<file path="src/rtl/mips_multicycle_ctrl.sv">
// -----------------------------------------------------------------------------
// mips_multicycle_ctrl
//
// Multi-cycle MIPS control FSM. Sequences FETCH / DECODE / EXEC / MEM / WB for
// one instruction at a time and drives the datapath strobes, the unified
// memory port request lines and the ALU select code. The ALU zero flag is
// consumed in the BRANCH state to decide whether the PC loads the branch
// target (the ALU is programmed with beq/bne so zflag already means "taken").
//
// Optional feature macro: CTRL_TRAP_EN
//   defined   : an illegal instruction parks the FSM in TRAP (trap=1, all
//               strobes 0, no retire); only reset leaves TRAP.
//   undefined : an illegal instruction behaves as a NOP (retires); trap is 0.
//
// Parameters
//   RETIRE_W     width of the retired-instruction counter
//
// Ports
//   clk          in   single clock, rising edge
//   rst_n        in   asynchronous active-low reset
//   instr        in   [31:0] IR output, or memory read data during FETCH
//   zflag        in   ALU zero flag (taken condition for beq/bne)
//   mem_ack      in   memory completes the current read/write this cycle
//   alu_sel      out  [5:0] funct (R-type) or opcode (I-type / branch)
//   alu_src_imm  out  ALU B operand is the extended immediate
//   pc_we        out  PC load enable
//   pc_src       out  [1:0] 0 = PC+4, 1 = branch target, 2 = jump target
//   ir_we        out  instruction register load
//   iord         out  memory address select: 0 = PC, 1 = ALU result reg
//   mem_re       out  memory read request, held until mem_ack
//   mem_we       out  memory write request, held until mem_ack
//   reg_we       out  register file write strobe
//   reg_dst      out  1 = rd, 0 = rt
//   mem_to_reg   out  writeback data comes from memory
//   trap         out  illegal instruction latched (CTRL_TRAP_EN builds only)
//   instr_count  out  [RETIRE_W-1:0] retired-instruction count (wraps)
// -----------------------------------------------------------------------------
module mips_multicycle_ctrl #(
    parameter int RETIRE_W = 32
) (
    input  logic                clk,
    input  logic                rst_n,
    input  logic [31:0]         instr,
    input  logic                zflag,
    input  logic                mem_ack,
    output logic [5:0]          alu_sel,
    output logic                alu_src_imm,
    output logic                pc_we,
    output logic [1:0]          pc_src,
    output logic                ir_we,
    output logic                iord,
    output logic                mem_re,
    output logic                mem_we,
    output logic                reg_we,
    output logic                reg_dst,
    output logic                mem_to_reg,
    output logic                trap,
    output logic [RETIRE_W-1:0] instr_count
);

    // Opcodes
    localparam logic [5:0] OP_RTYPE = 6'b000000;
    localparam logic [5:0] OP_J     = 6'b000010;
    localparam logic [5:0] OP_BEQ   = 6'b000100;
    localparam logic [5:0] OP_BNE   = 6'b000101;
    localparam logic [5:0] OP_ADDI  = 6'b001000;
    localparam logic [5:0] OP_ANDI  = 6'b001100;
    localparam logic [5:0] OP_ORI   = 6'b001101;
    localparam logic [5:0] OP_LW    = 6'b100011;
    localparam logic [5:0] OP_SW    = 6'b101011;

    // R-type funct codes
    localparam logic [5:0] FN_ADD   = 6'b100000;
    localparam logic [5:0] FN_SUB   = 6'b100010;
    localparam logic [5:0] FN_AND   = 6'b100100;
    localparam logic [5:0] FN_OR    = 6'b100101;
    localparam logic [5:0] FN_SLT   = 6'b101010;

    localparam logic [1:0] PCS_SEQ    = 2'd0;
    localparam logic [1:0] PCS_BRANCH = 2'd1;
    localparam logic [1:0] PCS_JUMP   = 2'd2;

    typedef enum logic [2:0] {
        ST_FETCH  = 3'd0,
        ST_DECODE = 3'd1,
        ST_EXEC   = 3'd2,
        ST_MEM    = 3'd3,
        ST_WB     = 3'd4,
        ST_BRANCH = 3'd5,
        ST_JUMP   = 3'd6,
        ST_TRAP   = 3'd7
    } state_t;

    // Supported R-type ALU operations.
    function automatic logic is_r_alu(input logic [5:0] fn);
        logic ok;
        case (fn)
            FN_ADD, FN_SUB, FN_AND, FN_OR, FN_SLT: ok = 1'b1;
            default:                               ok = 1'b0;
        endcase
        return ok;
    endfunction

    // Supported I-type instructions that go through EXEC.
    function automatic logic is_i_op(input logic [5:0] op);
        logic ok;
        case (op)
            OP_ADDI, OP_ANDI, OP_ORI, OP_LW, OP_SW: ok = 1'b1;
            default:                                ok = 1'b0;
        endcase
        return ok;
    endfunction

    state_t              state_r;
    state_t              state_s;
    logic [5:0]          opcode_r;
    logic [5:0]          funct_r;
    logic [RETIRE_W-1:0] count_r;

    logic                rtype_s;
    logic                lw_s;
    logic                sw_s;
    logic                retire_s;

    logic [5:0]          alu_sel_s;
    logic                alu_src_imm_s;
    logic                pc_we_s;
    logic [1:0]          pc_src_s;
    logic                ir_we_s;
    logic                iord_s;
    logic                mem_re_s;
    logic                mem_we_s;
    logic                reg_we_s;
    logic                reg_dst_s;
    logic                mem_to_reg_s;
    logic                trap_s;

    assign rtype_s = (opcode_r == OP_RTYPE);
    assign lw_s    = (opcode_r == OP_LW);
    assign sw_s    = (opcode_r == OP_SW);

    // State register.
    always_ff @(posedge clk or negedge rst_n) begin
        if (!rst_n) begin
            state_r <= ST_FETCH;
        end else begin
            state_r <= state_s;
        end
    end

    // Opcode/funct latch, loaded together with the IR at the end of FETCH.
    always_ff @(posedge clk or negedge rst_n) begin
        if (!rst_n) begin
            opcode_r <= 6'd0;
            funct_r  <= 6'd0;
        end else if ((state_r == ST_FETCH) && mem_ack) begin
            opcode_r <= instr[31:26];
            funct_r  <= instr[5:0];
        end else begin
            opcode_r <= opcode_r;
            funct_r  <= funct_r;
        end
    end

    // Retired-instruction counter; wraps naturally at 2^RETIRE_W.
    always_ff @(posedge clk or negedge rst_n) begin
        if (!rst_n) begin
            count_r <= '0;
        end else if (retire_s) begin
            count_r <= count_r + RETIRE_W'(1);
        end else begin
            count_r <= count_r;
        end
    end

    // Next-state, retire and Moore output decode.
    always_comb begin
        state_s       = state_r;
        retire_s      = 1'b0;
        alu_sel_s     = 6'd0;
        alu_src_imm_s = 1'b0;
        pc_we_s       = 1'b0;
        pc_src_s      = PCS_SEQ;
        ir_we_s       = 1'b0;
        iord_s        = 1'b0;
        mem_re_s      = 1'b0;
        mem_we_s      = 1'b0;
        reg_we_s      = 1'b0;
        reg_dst_s     = 1'b0;
        mem_to_reg_s  = 1'b0;
        trap_s        = 1'b0;

        case (state_r)
            ST_FETCH: begin
                mem_re_s = 1'b1;
                iord_s   = 1'b0;
                // IR and PC+4 commit in the same cycle the read data arrives.
                ir_we_s  = mem_ack;
                pc_we_s  = mem_ack;
                pc_src_s = PCS_SEQ;
                if (mem_ack) begin
                    state_s = ST_DECODE;
                end else begin
                    state_s = ST_FETCH;
                end
            end

            ST_DECODE: begin
                // instr is the IR output here; an all-zero word is the NOP.
                if (instr == 32'h0000_0000) begin
                    state_s  = ST_FETCH;
                    retire_s = 1'b1;
                end else if ((rtype_s && is_r_alu(funct_r)) || is_i_op(opcode_r)) begin
                    state_s = ST_EXEC;
                end else if ((opcode_r == OP_BEQ) || (opcode_r == OP_BNE)) begin
                    state_s = ST_BRANCH;
                end else if (opcode_r == OP_J) begin
                    state_s = ST_JUMP;
                end else begin
`ifdef CTRL_TRAP_EN
                    state_s = ST_TRAP;
`else
                    state_s  = ST_FETCH;
                    retire_s = 1'b1;
`endif
                end
            end

            ST_EXEC: begin
                if (rtype_s) begin
                    alu_sel_s     = funct_r;
                    alu_src_imm_s = 1'b0;
                end else begin
                    alu_sel_s     = opcode_r;
                    alu_src_imm_s = 1'b1;
                end
                if (lw_s || sw_s) begin
                    state_s = ST_MEM;
                end else begin
                    state_s = ST_WB;
                end
            end

            ST_MEM: begin
                iord_s   = 1'b1;
                // Only lw/sw reach MEM, so the two requests are exclusive.
                mem_re_s = lw_s;
                mem_we_s = sw_s;
                if (mem_ack) begin
                    if (lw_s) begin
                        state_s = ST_WB;
                    end else begin
                        state_s  = ST_FETCH;
                        retire_s = 1'b1;
                    end
                end else begin
                    state_s = ST_MEM;
                end
            end

            ST_WB: begin
                reg_we_s     = 1'b1;
                reg_dst_s    = rtype_s;
                mem_to_reg_s = lw_s;
                state_s      = ST_FETCH;
                retire_s     = 1'b1;
            end

            ST_BRANCH: begin
                alu_sel_s = opcode_r;
                pc_we_s   = zflag;
                pc_src_s  = PCS_BRANCH;
                state_s   = ST_FETCH;
                retire_s  = 1'b1;
            end

            ST_JUMP: begin
                pc_we_s  = 1'b1;
                pc_src_s = PCS_JUMP;
                state_s  = ST_FETCH;
                retire_s = 1'b1;
            end

            ST_TRAP: begin
`ifdef CTRL_TRAP_EN
                trap_s  = 1'b1;
                state_s = ST_TRAP;
`else
                // Unreachable without the trap feature; recover to FETCH.
                state_s = ST_FETCH;
`endif
            end

            default: begin
                state_s = ST_FETCH;
            end
        endcase
    end

    // While reset is asserted the state already reads FETCH, so the request
    // lines are additionally forced low to make every output 0 and to drop an
    // in-flight memory request immediately.
    assign alu_sel     = alu_sel_s & {6{rst_n}};
    assign alu_src_imm = alu_src_imm_s & rst_n;
    assign pc_we       = pc_we_s & rst_n;
    assign pc_src      = pc_src_s & {2{rst_n}};
    assign ir_we       = ir_we_s & rst_n;
    assign iord        = iord_s & rst_n;
    assign mem_re      = mem_re_s & rst_n;
    assign mem_we      = mem_we_s & rst_n;
    assign reg_we      = reg_we_s & rst_n;
    assign reg_dst     = reg_dst_s & rst_n;
    assign mem_to_reg  = mem_to_reg_s & rst_n;
    assign trap        = trap_s & rst_n;
    assign instr_count = count_r;

endmodule

</file>
<file path="config.mk">
export PLATFORM = ihp-sg13g2
export DESIGN_NAME = mips_multicycle_ctrl
export DESIGN_NICKNAME = d
export VERILOG_FILES = /design/src/rtl/mips_multicycle_ctrl.sv
export SDC_FILE = /design/constraint.sdc
export NUM_CORES = 1
export LEC_CHECK = 0
export ABC_AREA = 1
export BUFFER_PORTS_ARGS = -buffer_cell sg13g2_buf_2
export CAP_MARGIN = 0
export CORE_MARGIN = 20
export CORE_UTILIZATION = 45
export CTS_BUF_LIST = sg13g2_buf_4 sg13g2_buf_8
export DETAILED_ROUTE_END_ITERATION = 8
export PLACE_DENSITY = 0.71
export SLEW_MARGIN = 20
export SYNTH_ARGS = -nofsm -noshare
export SYNTH_HDL_FRONTEND = slang
export SYNTH_SLANG_ARGS = --single-unit
</file>
<file path="constraint.sdc">
create_clock -name clk -period 3.71 [get_ports clk]
set_clock_uncertainty 0.2 [all_clocks]
set_input_delay 0.5565 -clock clk [delete_from_list [all_inputs] [get_ports clk]]
set_output_delay 0.5565 -clock clk [all_outputs]
set_load 0.02 [all_outputs]
</file>
==> results of run 1 <==
[flip-flops by register name (all words and copies together), names as in the netlist]
name         count
funct_r          6
state_r          3
opcode_r         6
instr_count     32
[final cells by class]
class	instances	area share
clock buffer	9	0.0232
clock inverter	1	0.000967
inverter	40	0.0403
multi-input combinational	212	0.377
sequential	47	0.409
tie	1	0.00129
timing repair buffer	94	0.148
[per-stage QoR]
stage / utilization / area (um2) / worst slack [ns] / hold slack, ns
floorplan: - / 4680 / 1.45 / 0.0901
global placement: 0.549 / 5490 / 1.10 / 0.0828
detailed placement: 0.549 / 5490 / 1.02 / 0.0872
CTS: 0.563 / 5630 / 1.26 / 0.100
global route: 0.563 / 5630 / 1.08 / 0.125
finish: 0.563 / 5630 / 1.27 / 0.0927
[cells by family after synthesis]
| logic type | count (synthesis) |
|---|---|
| buffers and inverters | 44 |
| DFF | 47 |
| and+or+nand+nor | 153 |
| xor gates and xnor gates | 25 |
| muxes | 6 |
| AOI/OAI and AO/OA | 28 |
| other | 1 |
[power by group through the flow]
stage	registers (mW)	clock network, mW	logic (mW)
finish	0.915	0.198	0.356
global route	0.926	0.220	0.398
CTS	0.916	0.202	0.359
detailed placement	0.925	0	0.357
global placement	0.922	0	0.350
floorplan	0.918	0	0.233
[cell usage after synthesis, drive strengths merged]
cell type,instances
and2,1
mux2,6
xor2,6
nor2,55
nand2,48
dfrbpq,47
nor3,10
nand3,14
a22oi,8
o21ai,13
xnor2,19
nand4,11
nor4,3
inv,40
tielo,1
nor2b,8
nand2b,3
buf,4
a21oi,7
[path summary, 6_finish.rpt]
check                      slack [ns]  cells past startpoint             from         endpoint
max                              1.27                     17         instr[3]  instr_count[30]
min                              0.09                      1  instr_count[25]  instr_count[25]
max reg2reg                      1.44                     13       state_r[0]  instr_count[30]
min reg2reg                      0.09                      1  instr_count[25]  instr_count[25]
max in group asynchronous        2.00                      5            rst_n       funct_r[4]
min in group asynchronous        0.57                      2            rst_n  instr_count[22]
[routing by layer]
metal,track usage,share of wire
Metal4,0.00141,0.026
Metal3,0.108,0.46
Metal2,0.161,0.51
Metal5,0,0
[cells in the final DEF, fill, tap and decap left out, drive strengths merged]
cell type / synthesis / routed
buf: 4 / 103
nor2: 55 / 55
nand2: 48 / 48
dfrbpq: 47 / 47
inv: 40 / 41
xnor2: 19 / 19
nand3: 14 / 14
o21ai: 13 / 13
nand4: 11 / 11
nor3: 10 / 10
a22oi: 8 / 8
nor2b: 8 / 8
a21oi: 7 / 7
xor2: 6 / 6
mux2: 6 / 6
nand2b: 3 / 3
nor4: 3 / 3
and2: 1 / 1
tielo: 1 / 1
==> flow_metrics.py, run 1 <==
metrics = {
    "power_and_ir_drop": {
        "powerDensity_nw_per_um2": 261,
        "p_seq_frac": 0.623,
        "p_sw_mw": 0.396,
        "peakVddDrop_uv": 1870,
        "p_clk_frac": 0.135,
        "intPower_mw": 1.07,
        "p_leak_nw": 299,
        "power_frac_comb": 0.242,
        "power.total_mw": 1.47,
        "switching_share": 0.270,
    },
    "clock_tree": {
        "clk_latency_ns": 0.23,
        "htreeDepth": 3,
        "cts_tree": "built",
        "clkTransAtPathRegs_ns": 0.05,
        "cts_buffers": 9,
        "hold_buffers": 0,
        "cts_resized": 0,
        "clock-sinks": 47,
        "cts_setup_buffers": 0,
        "clock-root-buffer": "buf_4",
        "cts_buffer_depth": 2,
    },
    "setup_path": {
        "arrival_ns": 2.34,
        "critPathBufInv": 1,
        "crit_slowest_cell": "nand4_1",
        "path_max_fanout": 8,
        "critPathMaxStageDelay_ns": 0.26,
        "end_kind": "flip-flop",
        "critPathTopFamily": "simple AND/OR/NAND/NOR gates",
        "cp_cell_sequence": "buf_2, nor2_2, nand2_1, nor2_2, nand2_2, nor2_2, nor2b_1, nor2b_2, nand2_2, nand2_2, nand4_1, nor2_1, nand3_1, nor3_2, nand3_1, nor3_2, xor2_1",
        "worstSetupPathType": "input pin to flip-flop",
        "critPathRequiredTime_ns": 3.61,
        "startpoint_type": "input pin",
    },
    "flow_run": {
        "cap_violations": 0,
    },
    "floorplanning": {
        "rows": 26,
        "boundaryPins": 86,
        "die_w_um": 142,
        "die_h_um": 142,
        "fp.dieArea_um2": 20200,
        "start_util": 0.468,
        "core_um2": 10000,
        "tapCellCount": 0,
    },
    "logic_synthesis": {
        "synth_top_area_cell": "dfrbpq_1",
        "yosys-top-cells-area": "dfrbpq_1 49%, nand2_1 5.9%, xnor2_1 5.9%, nor2_1 5.1%, nor2_2 5.1%",
        "syn_area_um2": 4680,
        "avgSynthCellArea_um2": 15.4,
        "yosys.area_share.simple": 0.294,
        "synth_compound_area_frac": 0.0573,
        "synth-xor-area-share": 0.0775,
        "synthCells": 304,
        "synth_nets": 340,
        "synth_comb_area_leader": "simple AND/OR/NAND/NOR gates",
        "netlist.area_leader.share": 0.492,
        "ys_seq_elements": 47,
        "synth_mux_area_frac": 0.0232,
        "synth_cell_types": 25,
        "synth-seq-area-share": 0.492,
        "yosysWarnings": 1,
    },
    "detailed_routing": {
        "wire_per_inst_um": 23.6,
        "detail_route.iter0.violations": 123,
        "metal2Wirelength_mm": 4.86,
        "routed_via_density": 5.44,
        "routed_wl_mm": 9.54,
        "metal3_length_mm": 4.43,
        "routed-wl-metal4_um": 247,
        "ant_nets": 0,
        "drtPass1Iterations": 4,
        "num_vias": 2199,
        "drcViolationCount": 0,
    },
    "worst_hold_path": {
        "hold_class": "flip-flop to flip-flop",
    },
    "global_routing": {
        "grt_usage": 0.0662,
        "first_global_vias": 2279,
        "grt_pass1_wl_mm": 14.7,
        "grt_overflow_total": 0,
        "antenna_found_initial": 0,
        "grt_start_max_net_pins": 9,
    },
    "timing": {
        "post-route-period-util": 0.658,
        "relSlewSlack": 0.865,
        "fanout_violations": 0,
        "rsz0062_at_grt": "no",
        "setup_tns_ns": 0,
        "fmax_ghz": 0.410,
        "slew_violations": 0,
        "min_period_ns": 2.44,
        "tightest_slew_ns": 0.338,
        "report.final.hold_viol_count": 0,
        "final-setup-viol-count": 0,
    },
    "run_status": {
        "status": "finished, final reports clean",
    },
    "place": {
        "post-place-cells": 394,
        "io_buffers": 84,
        "gp_congestion": 0.576,
        "detailed_place_hpwl_mm": 7.92,
    },
    "finish": {
        "ff_latch_area_um2": 2300,
        "layout-drive-gt1-share": 0.332,
        "multi_input_area_um2": 2120,
        "filler_cell_count": 575,
        "final_nets": 441,
        "areaGrowthSynthToFinish_pct": 20.1,
        "antennaDiodeCount": 0,
        "layout.cells.non_filler": 404,
    },
}
No activity file was read; power rests on OpenSTA's default activity.
==> run 2: changes to the inputs <==
PLACE_DENSITY = 0.74   (was 0.71)
clock period = 2 ns   (was 3.71 ns; I/O delays follow)
==> run 2 against run 1 <==
- register-to-register slack worse by 1.3 ns
- non-clock buffer count increased by 55
- global-route usage rose by 0.13 points
- clock-buffer cell count unchanged
- final cell count is 14% higher
- sequential power up 81%
- critical path depth increased by 2
- first-iteration DRC count shrank 1.6%
- flip-flop and latch count stayed put
- hold slack better by 0.0074 ns
- critical endpoint is now instr_count[31]
- highest routed layer unchanged
==> flow_metrics.py, run 2 (synthesis results as in run 1) <==
metrics = {
    "global_routing": {
        "grt_usage": 0.0675,
        "grt_start_max_net_pins": 9,
        "first_global_vias": 2370,
        "grt_pass1_wl_mm": 15.0,
        "grt_overflow_total": 0,
        "antenna_found_initial": 0,
    },
    "setup_path": {
        "critPathBufInv": 2,
        "critPathRequiredTime_ns": 1.92,
        "cp_cell_sequence": "buf_2, nor2_2, nand2_2, nor2_2, nand2_2, nor2_2, nor2b_2, nor2b_2, nand2_2, nand2_2, nand4_1, buf_2, nor2_2, nand3_1, nor3_2, nand3_1, nor3_2, nand3_1, nand2_1",
        "arrival_ns": 1.79,
        "ff2ff_path_depth": 18,
        "cp-startpoint": "instr[30]",
        "crit_slowest_cell": "nor3_2",
        "worstSetupPathType": "input pin to flip-flop",
        "path_max_fanout": 3,
        "critical_path_depth": 19,
        "startpoint_type": "input pin",
        "end_kind": "flip-flop",
        "critPathTopFamily": "simple AND/OR/NAND/NOR gates",
        "critPathMaxStageDelay_ns": 0.15,
        "r2r-start": "opcode_r[1]",
    },
    "power_and_ir_drop": {
        "power_frac_comb": 0.279,
        "p_leak_nw": 272,
        "switching_share": 0.269,
        "p_clk_frac": 0.130,
        "peakVddDrop_uv": 7870,
        "p_seq_frac": 0.592,
        "p_sw_mw": 0.754,
        "intPower_mw": 2.05,
        "powerDensity_nw_per_um2": 456,
    },
    "worst_hold_path": {
        "holdCritStartpoint": "instr[27]",
        "hold_path_depth": 4,
        "hold_class": "input pin to flip-flop",
    },
    "timing": {
        "post-route-period-util": 0.936,
        "fmax_ghz": 0.534,
        "relSlewSlack": 0.900,
        "rsz0062_at_grt": "yes",
        "report.final.hold_viol_count": 0,
        "holdWs_ns": 0.100,
        "min_period_ns": 1.87,
        "final-setup-viol-count": 0,
        "tightest_slew_ns": 0.252,
        "slew_violations": 0,
        "fanout_violations": 0,
    },
    "clock_tree": {
        "htreeDepth": 3,
        "clock-sinks": 47,
        "cts_buffer_depth": 2,
        "cts_buffers": 9,
        "hold_buffers": 0,
        "clkTransAtPathRegs_ns": 0.04,
        "clk_latency_ns": 0.24,
        "cts_tree": "built",
        "clock-root-buffer": "buf_4",
    },
    "finish": {
        "areaGrowthSynthToFinish_pct": 31.4,
        "multi_input_area_um2": 2200,
        "mostFrequentLayoutCell": "buf_2",
        "filler_cell_count": 544,
        "final_nets": 496,
        "largest_reg_flops": 32,
        "ff_latch_area_um2": 2320,
        "antennaDiodeCount": 0,
        "final_util": 0.616,
        "layout_common_cells": "84 x buf_2, 63 x buf_1, 40 x dfrbpq_1",
        "layout-drive-gt1-share": 0.359,
    },
    "detailed_routing": {
        "detail_route.iter0.violations": 121,
        "wire_per_inst_um": 20.9,
        "routed_via_density": 4.98,
        "ant_nets": 0,
        "num_vias": 2284,
        "drcViolationCount": 0,
        "routed_wl_mm": 9.57,
        "drtPass1Iterations": 4,
    },
    "flow_run": {
        "cap_violations": 0,
    },
    "floorplanning": {
        "die_w_um": 142,
        "fp.dieArea_um2": 20200,
        "core_um2": 10000,
        "tapCellCount": 0,
        "start_util": 0.468,
        "die_h_um": 142,
        "boundaryPins": 86,
        "rows": 26,
    },
    "place": {
        "io_buffers": 84,
        "gp_congestion": 0.567,
        "detailed_place_hpwl_mm": 8.07,
    },
    "run_status": {
        "status": "finished, final reports clean",
    },
}
run 2: changes by cell type in the layout (fill, tap and decap cells not counted), sizes merged:
cell	change
buf	+55
run 2: power by group through the flow:
stage	Clock, mW	Combinational, mW	Sequential (mW)
after floorplan	0	0.432	1.70
after global placement	0	0.739	1.66
after detailed placement	0	0.754	1.67
after CTS	0.372	0.757	1.65
after global routing	0.405	0.874	1.68
final	0.364	0.783	1.66
run 2: path summary, 6_finish.rpt:
| path | end | slack [ns] |
|---|---|---|
| setup / recovery | instr_count[31] | 0.13 |
| hold / removal | opcode_r[1] | 0.10 |
| setup reg to reg | instr_count[31] | 0.14 |
| hold reg to reg | instr_count[25] | 0.10 |
| max in group asynchronous | instr_count[3] | 0.81 |
| min in group asynchronous | instr_count[15] | 0.27 |
run 2: final cells by class:
class | count | area share
Clock inverter | 1 | 0.000884
Inverter | 40 | 0.0377
Timing Repair Buffer | 149 | 0.206
Tie cell | 1 | 0.00118
Clock buffer | 9 | 0.0212
Multi-Input combinational cell | 212 | 0.357
Sequential cell | 47 | 0.376
run 2: what timing repair did:
action	CTS	global route
setup buffers	0	3
gates resized for setup	0	31
endpoints found under the setup margin	0	15
run 2: metal layers:
layer   vias to the layer above  GRT usage  routed length (um)
Metal3                       31      0.111                4480
Metal1                     1328          -                   -
Metal5                        -          0                   0
Metal2                      925      0.165                4940
Metal4                        0          0                 154
run 2: metrics by stage:
| stage | power, mW | instances | cell area (um2) | setup WS [ns] | TNS (ns) |
|---|---|---|---|---|---|
| after detailed placement | 2.42 | 446 | 5870 | -0.120 | -0.741 |
| after global routing | 2.96 | 459 | 6160 | -0.0359 | -0.0494 |
| after floorplan | 2.13 | 304 | 4680 | -0.00455 | -0.00455 |
| final | 2.81 | 459 | 6160 | 0.129 | 0 |
| after CTS | 2.78 | 456 | 6010 | 0.0601 | 0 |
| after global placement | 2.40 | 446 | 5870 | -0.0915 | -0.475 |
run 2: worst reg2reg max path: stages, from the launching register on:
cell	delay, ns
dfrbpq_2	0.21
inv_2	0.05
nor2_1	0.04
nand3_1	0.07
nand2_2	0.07
nor2_2	0.05
nand2_2	0.05
nand2_2	0.04
nand2_2	0.04
nand2_2	0.04
nand4_1	0.09
buf_2	0.12
nor2_2	0.06
nand3_1	0.11
nor3_2	0.12
nand3_1	0.11
nor3_2	0.15
nand3_1	0.11
nand2_1	0.04
==> run 3: changes to the inputs <==
CTS_CLUSTER_SIZE = 8   (was not set)
RECOVER_POWER = 25   (was not set)
SETUP_SLACK_MARGIN = 0.1   (was not set)
==> run 3 against run 2 <==
- the flow now finishes with violations (negative setup slack)
- via count increased by 15%
- non-clock buffer count is 49 higher
- final cell count is 11% higher
- cell area is 6.6% higher
- hold slack worse by 0.010 ns
- flip-flop and latch count unchanged
- critical endpoint is now state_r[1]
==> flow_metrics.py, run 3 (synthesis results as in run 1) <==
metrics = {
    "run_status": {
        "status": "finished with violations",
        "violations": "negative setup slack",
    },
    "timing": {
        "slew_violations": 0,
        "tightest_slew_ns": 0.243,
        "relSlewSlack": 0.903,
        "rsz0062_at_grt": "yes",
        "min_period_ns": 2.04,
        "final-setup-viol-count": 1,
        "fanout_violations": 0,
        "report.final.hold_viol_count": 0,
        "worst_slack_ns": -0.0380,
        "post-route-period-util": 1.02,
        "fmax_ghz": 0.491,
    },
    "clock_tree": {
        "cts_buffers": 9,
        "clk_latency_ns": 0.23,
        "hold_buffers": 0,
        "clkTransAtPathRegs_ns": 0.05,
        "clock-sinks": 47,
        "cts_tree": "built",
        "clock-root-buffer": "buf_4",
        "htreeDepth": 3,
        "cts_buffer_depth": 2,
    },
    "finish": {
        "areaGrowthSynthToFinish_pct": 40.0,
        "final_util": 0.656,
        "layout_common_cells": "104 x buf_1, 92 x buf_2, 41 x dfrbpq_1",
        "antennaDiodeCount": 0,
        "final_nets": 545,
        "mostFrequentLayoutCell": "buf_1",
        "largest_reg_flops": 32,
        "layout.cells.non_filler": 508,
        "layout-drive-gt1-share": 0.348,
    },
    "power_and_ir_drop": {
        "powerDensity_nw_per_um2": 450,
        "peakVddDrop_uv": 6230,
        "power.total_mw": 2.95,
        "p_leak_nw": 253,
    },
    "global_routing": {
        "grt_start_max_net_pins": 9,
        "grt_pass1_wl_mm": 15.8,
        "first_global_vias": 2482,
        "antenna_found_initial": 0,
        "grt_usage": 0.0714,
        "grt_overflow_total": 0,
    },
    "detailed_routing": {
        "routed_via_density": 5.17,
        "wire_per_inst_um": 21.3,
        "drcViolationCount": 0,
        "num_vias": 2626,
        "routed_wl_mm": 10.8,
        "metal3_length_mm": 4.62,
        "routed-wl-metal4_um": 515,
        "detail_route.iter0.violations": 158,
        "metal2Wirelength_mm": 5.67,
        "ant_nets": 0,
        "drtPass1Iterations": 4,
    },
    "setup_path": {
        "end_kind": "flip-flop",
        "arrival_ns": 1.95,
        "worstSetupPathType": "flip-flop to flip-flop",
        "path_max_fanout": 3,
        "critPathRequiredTime_ns": 1.91,
        "startpoint_type": "flip-flop",
    },
    "flow_run": {
        "cap_violations": 0,
    },
    "place": {
        "detailed_place_hpwl_mm": 8.32,
        "post-place-cells": 448,
        "io_buffers": 84,
        "gp_congestion": 0.575,
    },
    "floorplanning": {
        "rows": 26,
        "start_util": 0.468,
        "tapCellCount": 0,
        "die_w_um": 142,
        "boundaryPins": 86,
        "die_h_um": 142,
        "fp.dieArea_um2": 20200,
        "core_um2": 10000,
    },
    "worst_hold_path": {
        "hold_class": "input pin to flip-flop",
    },
}
==> run 3: changes by cell type in the layout (fill, tap and decap cells not counted), sizes merged <==
cell	previous run	this run
buf	158	207
==> run 3: worst max-delay path: stages, from the launching register on <==
cell and delay, ns:
dfrbpq_2 0.19, nor2_2 0.08, nand3_1 0.13, buf_1 0.10, nor2_2 0.07, nor2_2 0.04, nand2_2 0.03, nand2_2 0.05
buf_1 0.08, buf_1 0.07, buf_1 0.06, buf_1 0.06, buf_1 0.07, buf_2 0.07, buf_2 0.08, buf_2 0.07
buf_2 0.07, buf_1 0.06, buf_1 0.06, buf_1 0.06, buf_1 0.06, buf_1 0.06, o21ai_1 0.08
==> run 3: per-layer routing <==
| layer | share of wire | track usage | up-vias |
|---|---|---|---|
| Metal2 | 0.52 | 0.187 | 1111 |
| Metal5 | 0 | 0 | - |
| Metal4 | 0.048 | 0 | 0 |
| Metal1 | - | - | 1433 |
| Metal3 | 0.43 | 0.108 | 82 |
==> run 3: final timing paths <==
kind                       slack (ns)         endpoint             from  depth (start not counted)
max                             -0.04       state_r[1]      opcode_r[4]                         22
min                              0.09      opcode_r[1]        instr[27]                          4
max reg2reg                     -0.04       state_r[1]      opcode_r[4]                         22
min reg2reg                      0.10  instr_count[25]  instr_count[25]                          1
max in group asynchronous        0.72      opcode_r[3]            rst_n                          4
min in group asynchronous        0.14   instr_count[4]            rst_n                          1
==> run 3: repair_timing <==
action,4_1_cts,5_1_grt
endpoints found under the setup margin,10,24
pin swaps,10,20
setup buffers,34,16
gates resized for setup,18,20
==> run 3: where the power goes <==
part / internal (mW) / switching [mW]
Clock: 0.167 / 0.194
Sequential: 1.55 / 0.0979
Combinational: 0.423 / 0.518
==> run 3: final cells by class <==
class	count	area, um2
clock buffer	9	131
clock inverter	1	5.44
fill	522	3440
inverter	40	232
multi-input combinational	212	2210
sequential	47	2310
tie	1	7.26
timing repair buffer	198	1660
==> run 3: per-stage QoR <==
stage / hold slack (ns) / cell area, um2 / setup WS [ns] / setup TNS (ns)
floorplan: 0.0901 / 4710 / -0.000324 / -0.000324
global placement: 0.0855 / 5910 / -0.115 / -0.427
detailed placement: 0.0931 / 5910 / -0.200 / -0.828
CTS: 0.0742 / 6390 / 0.0300 / 0
global route: 0.0862 / 6560 / -0.169 / -1.22
finish: 0.0899 / 6560 / -0.0380 / -0.0380
